`src/rtl/fma16_normround.sv`:
```
`default_nettype none
// ============================================================================
// fma16_normround : fma16 normalise/round stage (LZC+shift, then round+pack)
// Option macro    : FMA16_SUBNORM_EN (gradual underflow; default flushes)
// Revision        : 1.0
// ============================================================================
module fma16_normround (
   input  logic        clk,
   input  logic        reset,
   input  logic        in_valid,
   output logic        in_ready,
   input  logic [33:0] Sm,
   input  logic [6:0]  Se,
   input  logic        Ss,
   input  logic        Sticky,
   input  logic [1:0]  roundmode,
   input  logic        Special,
   input  logic [15:0] SpecialRes,
   input  logic [3:0]  SpecialFlg,
   output logic        out_valid,
   input  logic        out_ready,
   output logic [15:0] result,
   output logic [3:0]  flags
);

   localparam logic [1:0] c_RNE = 2'b00;
   localparam logic [1:0] c_RZ  = 2'b01;
   localparam logic [1:0] c_RM  = 2'b10;
   localparam logic [1:0] c_RP  = 2'b11;

   logic        r1_valid, r2_valid;
   logic        w_adv;

   assign w_adv     = ~r2_valid | out_ready;
   assign in_ready  = ~r1_valid | w_adv;
   assign out_valid = r2_valid;

   // ---------------- S1: leading-one detect and normalise ----------------
   logic [5:0]  w_lead;
   logic [5:0]  w_shamt;
   logic [33:0] w_norm;
   logic [7:0]  w_exp1;
   logic        w_smzero;

   always_comb begin
      w_lead = 6'd0;
      for (int i = 0; i < 34; i++)
         if (Sm[i]) w_lead = 6'(i);
   end

   assign w_smzero = ~|Sm;
   assign w_shamt  = 6'd33 - w_lead;
   assign w_norm   = Sm << w_shamt;
   // Sticky-only sums get a hopelessly small exponent so they take the tiny path
   assign w_exp1   = w_smzero ? 8'h80
                              : ({Se[6], Se} + {2'b00, w_lead} - 8'd22);

   logic [11:0] r1_sig;
   logic        r1_stk;
   logic [7:0]  r1_exp;
   logic        r1_sign;
   logic        r1_zero;
   logic [1:0]  r1_rm;
   logic        r1_special;
   logic [15:0] r1_spres;
   logic [3:0]  r1_spflg;

   // ---------------- S2: round and pack ----------------
   logic        w_tiny;
   logic [10:0] w_sig;
   logic        w_g, w_s, w_lsb, w_up, w_inx, w_away, w_inf;
   logic [11:0] w_sum;
   logic [7:0]  w_exp_r;
   logic [15:0] w_res;
   logic [3:0]  w_flg;

   assign w_tiny = $signed(r1_exp) <= 8'sd0;

`ifdef FMA16_SUBNORM_EN
   logic [7:0]  w_dsh;
   logic [23:0] w_den;

   always_comb begin
      w_dsh = 8'd0;
      if (w_tiny)
         w_dsh = ((8'd1 - r1_exp) > 8'd12) ? 8'd12 : (8'd1 - r1_exp);
   end

   assign w_den = {r1_sig, 12'd0} >> w_dsh;
   assign w_sig = w_den[23:13];
   assign w_g   = w_den[12];
   assign w_s   = (|w_den[11:0]) | r1_stk;
`else
   assign w_sig = r1_sig[11:1];
   assign w_g   = r1_sig[0];
   assign w_s   = r1_stk;
`endif

   assign w_lsb = w_sig[0];
   assign w_inx = w_g | w_s;

   always_comb begin
      w_up = 1'b0;
      case (r1_rm)
         c_RNE:   w_up = w_g & (w_s | w_lsb);
         c_RZ:    w_up = 1'b0;
         c_RM:    w_up = r1_sign & w_inx;
         c_RP:    w_up = ~r1_sign & w_inx;
         default: w_up = 1'b0;
      endcase
   end

   assign w_sum   = {1'b0, w_sig} + {11'd0, w_up};
   // Integer part of the rounded significand is 1 or 2 (mantissa carry-out)
   assign w_exp_r = r1_exp - 8'd1 + {6'd0, w_sum[11:10]};
   assign w_away  = ((r1_rm == c_RM) & r1_sign) | ((r1_rm == c_RP) & ~r1_sign);
   assign w_inf   = (r1_rm == c_RNE) | w_away;

   always_comb begin
      w_res = {r1_sign, w_exp_r[4:0], w_sum[9:0]};
      w_flg = {3'b000, w_inx};
      if (r1_special) begin
         w_res = r1_spres;
         w_flg = r1_spflg;
      end else if (r1_zero) begin
         w_res = (r1_rm == c_RM) ? 16'h8000 : 16'h0000;
         w_flg = 4'b0000;
      end else if (w_tiny) begin
`ifdef FMA16_SUBNORM_EN
         w_res = {r1_sign, 4'b0000, w_sum[10:0]};
         w_flg = {2'b00, w_inx, w_inx};
`else
         w_res = {r1_sign, (w_away ? 15'h0400 : 15'h0000)};
         w_flg = 4'b0011;
`endif
      end else if ($signed(w_exp_r) >= 8'sd31) begin
         w_res = {r1_sign, (w_inf ? 15'h7C00 : 15'h7BFF)};
         w_flg = 4'b0101;
      end
   end

   // ---------------- pipeline registers ----------------
   always_ff @(posedge clk or posedge reset) begin
      if (reset) begin
         r1_valid   <= 1'b0;
         r2_valid   <= 1'b0;
         r1_sig     <= 12'd0;
         r1_stk     <= 1'b0;
         r1_exp     <= 8'd0;
         r1_sign    <= 1'b0;
         r1_zero    <= 1'b0;
         r1_rm      <= 2'b00;
         r1_special <= 1'b0;
         r1_spres   <= 16'h0000;
         r1_spflg   <= 4'h0;
         result     <= 16'h0000;
         flags      <= 4'h0;
      end else begin
         if (in_ready) begin
            r1_valid <= in_valid;
            if (in_valid) begin
               r1_sig     <= w_norm[33:22];
               r1_stk     <= (|w_norm[21:0]) | Sticky;
               r1_exp     <= w_exp1;
               r1_sign    <= Ss;
               r1_zero    <= w_smzero & ~Sticky;
               r1_rm      <= roundmode;
               r1_special <= Special;
               r1_spres   <= SpecialRes;
               r1_spflg   <= SpecialFlg;
            end
         end
         if (w_adv) begin
            r2_valid <= r1_valid;
            if (r1_valid) begin
               result <= w_res;
               flags  <= w_flg;
            end
         end
      end
   end

endmodule
`default_nettype wire

```
`config.mk`:
```
export PLATFORM = ihp-sg13g2
export DESIGN_NAME = fma16_normround
export DESIGN_NICKNAME = d
export VERILOG_FILES = /design/src/rtl/fma16_normround.sv
export SDC_FILE = /design/constraint.sdc
export NUM_CORES = 1
export LEC_CHECK = 0
export BUFFER_PORTS_ARGS = -buffer_cell sg13g2_buf_2
export CORE_UTILIZATION = 34
export CTS_BUF_LIST = sg13g2_buf_16
export DETAILED_ROUTE_END_ITERATION = 12
export PLACE_DENSITY_LB_ADDON = 0.1
export SYNTH_ARGS = -nofsm -noshare
export SYNTH_HDL_FRONTEND = slang
export SYNTH_SLANG_ARGS = --single-unit
```
`constraint.sdc`:
```
create_clock -name clk -period 2.5 [get_ports clk]
set_input_delay 0 -clock clk [delete_from_list [all_inputs] [get_ports clk]]
set_output_delay 0 -clock clk [all_outputs]
set_load 0.05 [all_outputs]
```
Yosys cells after proc, flatten, opt, wreduce, memory -nomap -nowiden
Index checks and enable logic that the tools add are counted.
{ "word_totals": {"regBits": 68, "latchBits": 0, "mem_bits_rw": 0, "romBits": 0, "inputBits": 70, "out_inout_bits": 22, "word_cells": 94, "mem_count": 0} }
{ "op_classes": {"n_addsub": 6, "n_mul": 0, "n_div": 0, "order_cmp": 2, "eq_ne": 3, "n_shift": 1, "muxes": 46, "bitwise_logic": 17, "n_reduce_logical": 6} }
{ "op_table": {"columns": ["operator", "count"], "rows": [
  ["$mux 6", 32],
  ["$mux 16", 3],
  ["$reduce_or 34->1", 1],
  ["$shl 34x6->34", 1],
  ["$mux 15", 2],
  ["$mux 11", 2],
  ["$reduce_or 22->1", 1],
  ["$add 11x1->12", 1],
  ["$mux 3", 3],
  ["$add 7x7->8", 1],
  ["$add 8x2->8", 1],
  ["$ge 8x6->1 const B", 1],
  ["$le 8x1->1 const B", 1],
  ["$mux 8", 1],
  ["$sub 8x1->8 const B", 1],
  ["$sub 8x5->8 const B", 1],
  ["$or 1x1->1", 7],
  ["$and 1x1->1", 6],
  ["$sub 6x6->6 const A", 1],
  ["$eq 2x2->1 const B", 2],
  ["$mux 4", 1],
  ["$not 1->1", 4],
  ["$pmux 1 s4", 1],
  ["$reduce_and 2->1", 2],
  ["other kinds (4)", 4]
]} }

Logic depth before layout (Yosys ltp)
Gate-level depths: netlist of the first run.
{ "depth": {"depth_word": 37, "depth_mapped": 15, "depth_no_buf": 11} }

Worst setup path after synthesis of the first run
OpenSTA, ideal clock, no wires.
{ "synth_timing": {"path_kind": "flip-flop to flip-flop", "startpoint": "register r1_rm[1]", "endpoint": "register result[0]", "setup_time_ps": 116, "t_arrival_ps": 1842, "t_required_ps": 2384, "setup_slack_ps": 542, "stages_incl_launch_ff": 15, "path_cell_list": "dfrbpq_1 > nor2b_1 > xnor2_1 > and4_1 > and4_1 > buf_2 > nand2_1 > xnor2_1 > a221oi_1 > nand3b_1 > buf_2 > nand4_1 > buf_2 > nor3_1 > or3_1"} }
{ "synth_between": {"elab_chain_len": 9} }
{ "synth_rtl": {"columns": ["element", "line", "source"], "rows": [
  ["from (decl)", "63", "logic [1:0] r1_rm;"],
  ["from (signal assigned)", "167", "r1_rm <= roundmode;"],
  ["$eq 2x2->1, or another cell as far along", "104, 116", null],
  ["$pmux 1 s4 / $and 1x1->1 (equally long branches)", "104, 116", null],
  ["$add 11x1->12 / $or 1x1->1 (equally long branches)", "113, 116", null],
  ["$add 8x2->8 / $or 1x1->1 (equally long branches)", "115, 117", null],
  ["$ge 8x6->1 / $mux 11 (equally long branches)", "136, 137", null],
  ["$mux 15 *", "136", "end else if ($signed(w_exp_r) >= 8'sd31) begin"],
  ["$mux 15 *", "128", "end else if (w_tiny) begin"],
  ["$mux 16 *", "125", "end else if (r1_zero) begin"],
  ["$mux 16 *", "122", "if (r1_special) begin"],
  ["to (signal assigned)", "176", "result <= w_res;"],
  ["to (decl)", "22", "output logic [15:0] result,"]
]} }
Mark *: on every way between the ends. The rest lies on a longest branch, timed or not.
A chain may end at the register's enable or synchronous reset.

Final worst setup path of the first run
{ "layout_timing": {"startpoint": "register r1_rm[1]", "endpoint": "register result[3]"} }
Same word-level chain as after synthesis.

==> run_results.csv, run 1 <==
group,metric,value,unit
cells_and_area,area_growth,18.1,%
synthesis,synth_top_area_share,29.9,%
cells_and_area,final_util,41.0,%
timing,fin_skew,0.00532,ns
synthesis,synth_cell_types,35,
timing,rsz0062_at_grt,"false",
pwr,power_density,325,nW/µm²
clocking,htree_levels,4,
global_routing,grt_max_degree,17,
global_routing,grtUsageTotal,7.73,%
clocking,cts.sinks,68,
hold_path,hold_path_class,"in -> reg",
synthesis,synth_area,11100,µm²
cells_and_area,num_antenna_cells,0,
synthesis,synthFlopType,"dfrbpq_1",
timing,maxSlewHeadroom,84.9,%
synthesis,synthTopCellsByCount,"mux2_1, dfrbpq_1, nand2_1, o21ai_1, nor2_1",
clocking,insertion_delay,0.21,ns
pwr,vdd_drop_max,3.34,mV
critical_path,max_stage_delay,0.29,ns
critical_path,cp.arrival,2.29,ns
timing,min_period,2.21,ns
synthesis,synth_nets,851,
synthesis,synth-seq-cells,68,
pwr,leakagePower,1250,nW
synthesis,yosysSeqAreaShare,29.9,%
critical_path,path_class,"reg -> reg",
place,hpwl,22700,µm
hold_path,hold_depth,3,
outcome,status,"finished, violations left",
global_routing,antenna_found_initial,0,
critical_path,critPathRequiredTime,2.58,ns
critical_path,crit_family,"simple AND/OR/NAND/NOR gates",
global_routing,grt_pass1_vias,6435,
synthesis,synthMuxAreaShare,16.6,%
global_routing,grt_first_pass_wirelength,42000,µm
route,vias,6186,
die,n_tap_cell,0,
clocking,cts_resized,0,
synthesis,synth_area_leaders,"dfrbpq_1, mux2_1, o21ai_1",
synthesis,yosys_warnings,1,
critical_path,rr_worst_depth,12,
die,core,32100,µm²
timing,max_freq,453,MHz
route,avgRoutedWirePerCell,29.2,µm
synthesis,yosysMostFrequentCell,"mux2_1",
timing,fin_crit_sh,88.4,%
die,io_pins,92,
clocking,cts_tree,"built",
clocking,clkTransAtPathRegs,0.02,ns
synthesis,synth-compound-area-share,18.7,%
place,gp_congestion,0.483,
clocking,clk_path_buf_depth,2,
clocking,clockRootBuffer,"buf_16",
critical_path,critPathMaxFanout,8,
die,die_w,216,µm
critical_path,worst_setup_path_start_kind,"flip-flop",
die,dieHeight,216,µm
synthesis,synth_xor_area_share,4.31,%
route,via_per_inst,6.62,
synthesis,yosysTopAreaCell,"dfrbpq_1",
critical_path,path_cells,"nor2b_1 -> xnor2_1 -> and4_1 -> and4_1 -> nand4_1 -> xnor2_1 -> a22oi_1 -> nand3b_1 -> nor4_1 -> buf_1 -> a21oi_1 -> o21ai_1",
cells_and_area,final_layout_size_suffix_gt1_share,14.0,%
synthesis,synthCells,781,
flow_run,drv_cap,0,
timing,setup_viol,0,
cells_and_area,num-nets-final,995,
critical_path,slowest_stage,"nor4_1",
route,drtPass1Iterations,5,
route,ant_nets,0,
global_routing,grt-ovfl-total,0,
critical_path,worst-path-stages,12,
synthesis,synth_comb_area_leader,"simple AND/OR/NAND/NOR gates",
place,numPortBuffers,91,
die,num_rows,47,
synthesis,syn_area_per_cell,14.2,µm²
die,die-area,46600,µm²
route,drc_errors,0,
critical_path,end_kind,"flip-flop",
route,routed_wl,27300,µm
critical_path,critPathBufInv,1,
timing,drv_slew,0,
clocking,cts_buffers,17,
timing,final.setup.tns,0,ns
die,start_util,34.7,%
synthesis,synthSimpleGateAreaFrac,21.6,%
route,drt_iter0_drc,427,
timing,worst_slew_pin_slew,0.378,ns
outcome,violations,"fanout limit",
timing,drv_fanout,1,
timing,hold_violations,0,
==> through the flow <==
step	worst slack, ns	hold WS (ns)	total power, mW	instances	instance area, µm²
CTS	0.140	0.000803	4.30	933	13100
finish	0.291	0.0115	4.27	935	13100
detailed placement	0.141	0.180	2.88	880	11900
global placement	0.211	0.179	2.87	880	11900
global route	0.0461	0.00358	4.45	935	13100
floorplan	0.542	0.0968	2.58	781	11100
==> state kept, by name, indices dropped and copies added (netlist names), 2 cells and up <==
| signal | count |
|---|---|
| flags | 4 |
| r1_exp | 8 |
| r1_rm | 2 |
| r1_sig | 12 |
| r1_spflg | 4 |
| r1_spres | 16 |
| result | 16 |
==> power by group <==
part	switching, mW	internal, mW
logic	0.625	0.458
clock network	0.383	0.993
registers	0.0981	1.71
total	1.11	3.17
==> final timing paths <==
| kind | from | to | slack [ns] |
|---|---|---|---|
| setup / recovery | r1_rm[1]$_DFFE_PP0P_ | result[3]$_DFFE_PP0P_ | 0.29 |
| hold / removal | Se[6] | r1_exp[7]$_DFFE_PP0P_ | 0.01 |
| setup reg to reg | r1_rm[1]$_DFFE_PP0P_ | result[3]$_DFFE_PP0P_ | 0.29 |
| hold reg to reg | result[15]$_DFFE_PP0P_ | result[15]$_DFFE_PP0P_ | 0.28 |
| max in group asynchronous | reset | r1_sig[6]$_DFFE_PP0P_ | 1.68 |
| min in group asynchronous | reset | result[15]$_DFFE_PP0P_ | 0.14 |
==> area by class of cell <==
type,count,area [µm²]
Sequential cell,68,3330
Inverter,47,256
Clock buffer,17,771
Multi-Input combinational cell,586,6820
Fill cell,2064,18900
Clock inverter,12,65.3
Timing Repair Buffer,205,1910
==> routing by layer <==
metal   track usage [%]  up-vias  wire length (µm)
Metal1                -     3141                 -
Metal3             12.3      131             12200
Metal2             19.2     2914             14300
Metal4           0.0380        0               692
Metal5                0        -                 0
==> worst reg2reg max path, stage by stage, from the launching register on <==
cell and delay [ns]:
dfrbpq_1 0.23, nor2b_1 0.14, xnor2_1 0.11, and4_1 0.21, and4_1 0.27, nand4_1 0.14
xnor2_1 0.12, a22oi_1 0.10, nand3b_1 0.13, nor4_1 0.29, buf_1 0.22, a21oi_1 0.07
o21ai_1 0.04
==> cells by family (layout without fill, tap and decap cells) <==
logic type / count (synthesis) / after routing
AND/OR/NAND/NOR: 268 / 268
AO/OA/AOI/OAI: 195 / 195
buffers and inverters: 127 / 281
multiplexers: 90 / 90
flip-flops: 68 / 68
XOR/XNOR: 33 / 33
==> what timing repair did <==
action / 4_1_cts / 5_1_grt
hold buffers: 24 / 0
endpoints found under the hold margin: 24 / 0
endpoints found under the setup margin: 0 / 7
setup buffers: 0 / 2
==> placed cells by master, fill, tap and decap left out, drive strengths merged <==
cell type / count
a22oi: 32
or4: 4
and4: 6
mux2: 79
nand2: 62
nand3: 18
nor2: 50
dlygate4sd3: 24
dfrbpq: 68
nand4: 10
nor4: 14
xnor2: 26
xor2: 7
nor2b: 15
mux4: 11
buf: 198
o21ai: 62
and2: 25
and3: 4
a221oi: 29
nand3b: 4
or3: 2
nor3: 26
a21oi: 50
or2: 7
nand2b: 21
inv: 59
a21o: 22
No activity file was read; power rests on OpenSTA's default activity.
==> run 2: changes to the inputs <==
--- a/config.mk
+++ b/config.mk
@@ -5,10 +5,10 @@
 export SDC_FILE = /design/constraint.sdc
 export NUM_CORES = 1
 export LEC_CHECK = 0
-export BUFFER_PORTS_ARGS = -buffer_cell sg13g2_buf_2
 export CORE_UTILIZATION = 34
 export CTS_BUF_LIST = sg13g2_buf_16
 export DETAILED_ROUTE_END_ITERATION = 12
+export DONT_BUFFER_PORTS = 1
 export PLACE_DENSITY_LB_ADDON = 0.1
 export SYNTH_ARGS = -nofsm -noshare
 export SYNTH_HDL_FRONTEND = slang
==> constraint.sdc (replaced) <==
create_clock -name clk -period 2.4 [get_ports clk]
set_input_delay 0 -clock clk [delete_from_list [all_inputs] [get_ports clk]]
set_output_delay 0 -clock clk [all_outputs]
set_load 0.05 [all_outputs]
==> run_results.csv, run 2 (synthesis results as in run 1) <==
group,metric,value,unit
die,io_pins,92,
cells_and_area,layoutNonFillerInstCount,844,
pwr,vdd_drop_max,5.02,mV
global_routing,grt-ovfl-total,0,
timing,fin_ws,0.221,ns
route,drt_iter0_drc,364,
critical_path,rr_worst_depth,12,
die,num_rows,47,
global_routing,grtUsageTotal,7.81,%
place,pre_cts_ws,0.150,ns
route,drc_errors,0,
critical_path,r2r_slack,0.29,ns
cells_and_area,final_layout_size_suffix_gt1_share,5.09,%
cells_and_area,layout_commonest_cell,"mux2_1",
die,die-area,46600,µm²
die,core,32100,µm²
cells_and_area,final_cell_mix,"mux2_1, dfrbpq_1, buf_1",
cells_and_area,num_antenna_cells,0,
hold_path,hold_path_class,"in -> reg",
critical_path,cp.arrival,2.27,ns
place,dp_cells,781,
cells_and_area,fillCellCount,2050,
place,placed_area,11100,µm²
timing,min_period,2.18,ns
cells_and_area,area_growth,12.1,%
clocking,clk_path_buf_depth,2,
cells_and_area,reg_top3,"r1_spres (16), result (16), r1_sig (12)",
critical_path,path_class,"in -> reg",
critical_path,crit_start,"Sm[22]",
route,via_per_inst,7.05,
route,avgRoutedWirePerCell,32.4,µm
clocking,htree_levels,4,
timing,drv_slew,0,
critical_path,end_kind,"flip-flop",
die,n_tap_cell,0,
clocking,clockRootBuffer,"buf_16",
place,gp_congestion,0.499,
place,numPortBuffers,0,
clocking,cts_tree,"built",
clocking,cts_buffers,17,
timing,hold_violations,0,
critical_path,r2r_start,"r1_rm[1]$_DFFE_PP0P_",
die,start_util,34.7,%
flow_run,drv_cap,0,
critical_path,critPathRequiredTime,2.49,ns
timing,fin_crit_sh,90.8,%
clocking,cts.sinks,68,
die,die_w,216,µm
route,ant_nets,0,
timing,maxSlewHeadroom,84.9,%
critical_path,worst_setup_path_start_kind,"primary input",
route,vias,5947,
timing,setup_viol,0,
global_routing,grt_pass1_vias,6047,
place,hpwl,22400,µm
route,drtPass1Iterations,4,
cells_and_area,num-nets-final,904,
timing,rsz0062_at_grt,"false",
timing,max_freq,459,MHz
outcome,violations,"fanout limit",
clocking,clkTransAtPathRegs,0.02,ns
clocking,insertion_delay,0.21,ns
cells_and_area,final_util,38.9,%
critical_path,reg2reg_to,"result[0]$_DFFE_PP0P_",
timing,final.setup.tns,0,ns
route,routed_wl,27400,µm
pwr,leakagePower,1290,nW
cells_and_area,postLayoutCellArea,12500,µm²
global_routing,grt_max_degree,17,
critical_path,endpoint,"r1_exp[7]$_DFFE_PP0P_",
critical_path,critPathMaxFanout,8,
timing,holdWs,0.0248,ns
pwr,power_density,349,nW/µm²
die,dieHeight,216,µm
pwr,power,4.36,mW
outcome,status,"finished, violations left",
timing,worst_slew_pin_slew,0.379,ns
global_routing,grt_first_pass_wirelength,42000,µm
global_routing,antenna_found_initial,0,
timing,drv_fanout,1,
timing,fin_skew,0.00581,ns
==> run 2: cell types whose count changed in the layout (fill, tap and decap cells not counted), sizes merged <==
cell / before / now
dlygate4sd3: 24 / 33
buf: 198 / 98
==> run 2: power breakdown <==
group	internal [mW]	switching, mW	total (mW)
logic	0.415	0.445	0.861
registers	1.79	0.262	2.05
clock network	1.03	0.411	1.45
==> run 2: worst min path at each step <==
| stage | from | end | slack [ns] | cells after the start |
|---|---|---|---|---|
| after floorplan | in_valid | r1_valid$_DFFE_PP0P_ | 0.1 | 1 |
| after global placement | in_valid | r1_valid$_DFFE_PP0P_ | 0.10 | 1 |
| after detailed placement | in_valid | r1_valid$_DFFE_PP0P_ | 0.11 | 1 |
| after CTS | Se[3] | r1_exp[4]$_DFFE_PP0P_ | 0.02 | 3 |
| after global routing | Se[0] | r1_exp[0]$_DFFE_PP0P_ | 0.03 | 3 |
| final | Se[0] | r1_exp[0]$_DFFE_PP0P_ | 0.02 | 3 |
==> run 2: what timing repair did <==
action	in CTS	in global routing
setup endpoints to repair	0	9
endpoints found under the hold margin	32	0
hold buffers	33	0
resized for setup	0	5
setup buffers	0	1
==> run 2: worst max-delay path: stages <==
cell,delay (ns)
nor4_1,0.20
nand2_1,0.10
nor3_1,0.16
a22oi_1,0.24
buf_1,0.22
nor2_1,0.16
a21o_1,0.17
buf_1,0.15
a221oi_1,0.11
nor3_1,0.18
a21o_1,0.15
a22oi_1,0.05
dlygate4sd3_1,0.39
==> run 2: cell type report <==
| cell class | instances | area, µm² | area share [%] |
|---|---|---|---|
| inverter | 47 | 256 | 2.05 |
| clock inverter | 12 | 65.3 | 0.524 |
| multi-input combinational | 586 | 6840 | 54.8 |
| sequential | 68 | 3330 | 26.7 |
| timing repair buffer | 114 | 1210 | 9.73 |
| clock buffer | 17 | 771 | 6.18 |
==> run 2: metal layers <==
metal	routed length, µm	up-vias	GRT usage (%)
Metal5	0	-	0
Metal2	13800	2796	19.4
Metal3	12400	193	12.4
Metal4	1100	0	0.142
Metal1	-	2958	-
==> run 3: changes to the inputs <==
==> constraint.sdc (replaced) <==
create_clock -name clk -period 2.11 [get_ports clk]
set_input_delay 0 -clock clk [delete_from_list [all_inputs] [get_ports clk]]
set_output_delay 0 -clock clk [all_outputs]
set_load 0.05 [all_outputs]
==> run_results.csv, run 3 (synthesis results as in run 1) <==
group,metric,value,unit
outcome,status,"finished, violations left",
outcome,violations,"fanout limit",
cells_and_area,area_growth,15.7,%
flow_run,drv_cap,0,
global_routing,antenna_found_initial,0,
cells_and_area,final_cell_mix,"buf_1, mux2_1, dfrbpq_1",
clocking,clkTransAtPathRegs,0.02,ns
critical_path,worst_setup_path_start_kind,"flip-flop",
place,hpwl,22900,µm
cells_and_area,fillCellCount,2034,
timing,hold_violations,0,
die,core,32100,µm²
cells_and_area,multi_input_area,6840,µm²
route,via_per_inst,6.69,
timing,setup_viol,0,
clocking,cts.sinks,68,
timing,fin_ws,0.132,ns
global_routing,grt_max_degree,17,
critical_path,critPathMaxFanout,8,
place,dp_cells,823,
critical_path,critPathRequiredTime,2.19,ns
critical_path,path_class,"reg -> reg",
cells_and_area,postLayoutCellArea,12900,µm²
timing,drv_slew,0,
cells_and_area,num-nets-final,952,
route,avgRoutedWirePerCell,31.0,µm
route,drtPass1Iterations,5,
clocking,cts_buffers,17,
timing,drv_fanout,1,
die,num_rows,47,
die,die_w,216,µm
pwr,power_density,387,nW/µm²
route,drt_iter0_drc,317,
pwr,leakagePower,1270,nW
cells_and_area,final_layout_size_suffix_gt1_share,6.61,%
critical_path,end_kind,"flip-flop",
pwr,vdd_drop_max,3.81,mV
timing,max_freq,506,MHz
place,numPortBuffers,0,
global_routing,grt-ovfl-total,0,
clocking,clk_path_buf_depth,2,
global_routing,grt_first_pass_wirelength,42800,µm
cells_and_area,num_antenna_cells,0,
cells_and_area,reg_top3,"r1_spres (16), result (16), r1_sig (12)",
cells_and_area,layout_commonest_cell,"buf_1",
die,die-area,46600,µm²
die,io_pins,92,
cells_and_area,seq_area,3330,µm²
route,ant_nets,0,
die,start_util,34.7,%
timing,min_period,1.98,ns
timing,fin_skew,0.00644,ns
global_routing,grt_pass1_vias,6279,
pwr,power,4.98,mW
critical_path,cp.arrival,2.06,ns
clocking,insertion_delay,0.21,ns
clocking,htree_levels,4,
route,drc_errors,0,
die,dieHeight,216,µm
hold_path,hold_path_class,"in -> reg",
timing,fin_crit_sh,93.7,%
cells_and_area,final_util,40.1,%
clocking,clockRootBuffer,"buf_16",
die,n_tap_cell,0,
timing,worst_slew_pin_slew,0.317,ns
place,gp_congestion,0.496,
route,routed_wl,27600,µm
place,pre_cts_ws,-0.0570,ns
place,placed_area,11400,µm²
timing,maxSlewHeadroom,87.4,%
cells_and_area,layoutNonFillerInstCount,892,
global_routing,grtUsageTotal,7.93,%
clocking,cts_tree,"built",
route,vias,5968,
-- run 3: critical path: stages, from the launching register on --
cell,delay (ns)
dfrbpq_1,0.20
nor2b_2,0.12
xnor2_1,0.10
and4_1,0.16
and4_2,0.23
nand2_1,0.09
xnor2_1,0.12
a221oi_1,0.15
nand3b_1,0.13
buf_1,0.10
nand4_1,0.12
buf_2,0.12
buf_4,0.10
o21ai_1,0.09
-- run 3: path summary, 6_finish.rpt --
check / start / endpoint / slack [ns] / cells past startpoint
setup / recovery: r1_rm[1]$_DFFE_PP0P_ / result[6]$_DFFE_PP0P_ / 0.13 / 13
hold / removal: Se[0] / r1_exp[0]$_DFFE_PP0P_ / 0.03 / 3
setup reg to reg: r1_rm[1]$_DFFE_PP0P_ / result[6]$_DFFE_PP0P_ / 0.13 / 13
hold reg to reg: r1_spflg[3]$_DFFE_PP0P_ / flags[3]$_DFFE_PP0P_ / 0.29 / 2
max in group asynchronous: reset / r1_sig[3]$_DFFE_PP0P_ / 1.49 / 4
min in group asynchronous: reset / r1_special$_DFFE_PP0P_ / 0.13 / 2
-- run 3: routing by layer --
layer   share of wire, %  vias up  GRT usage, %  wire length [µm]
Metal1                 -     3051             -                 -
Metal2                52     2801          19.7             14500
Metal3                45      113          12.6             12400
Metal4               2.5        3         0.161               693
Metal5             0.033        -             0                 9
-- run 3: per-stage QoR --
| stage | hold WS [ns] | setup TNS [ns] |
|---|---|---|
| after floorplan | 0.0968 | 0 |
| after CTS | 0.0142 | 0 |
| final | 0.0328 | 0 |
| after global placement | 0.100 | 0 |
| after detailed placement | 0.102 | -0.399 |
| after global routing | 0.0435 | -0.0486 |
-- run 3: where the power goes --
group	total [mW]	internal [mW]	switching [mW]
logic	1.02	0.501	0.521
registers	2.32	2.03	0.292
clock network	1.64	1.18	0.460
-- run 3: layout make-up --
type	count	share of cell area (%)
Sequential cell	68	25.9
Clock inverter	12	0.507
Multi-Input combinational cell	586	53.2
Inverter	47	1.99
Timing Repair Buffer	162	12.5
Clock buffer	17	5.99
-- run 3: what timing repair did --
item / 4_1_cts / 5_1_grt
hold endpoints to repair: 31 / 0
pin swaps: 0 / 5
hold buffers: 32 / 0
endpoints found under the setup margin: 9 / 15
setup buffers: 0 / 8
gates resized for setup: 2 / 6
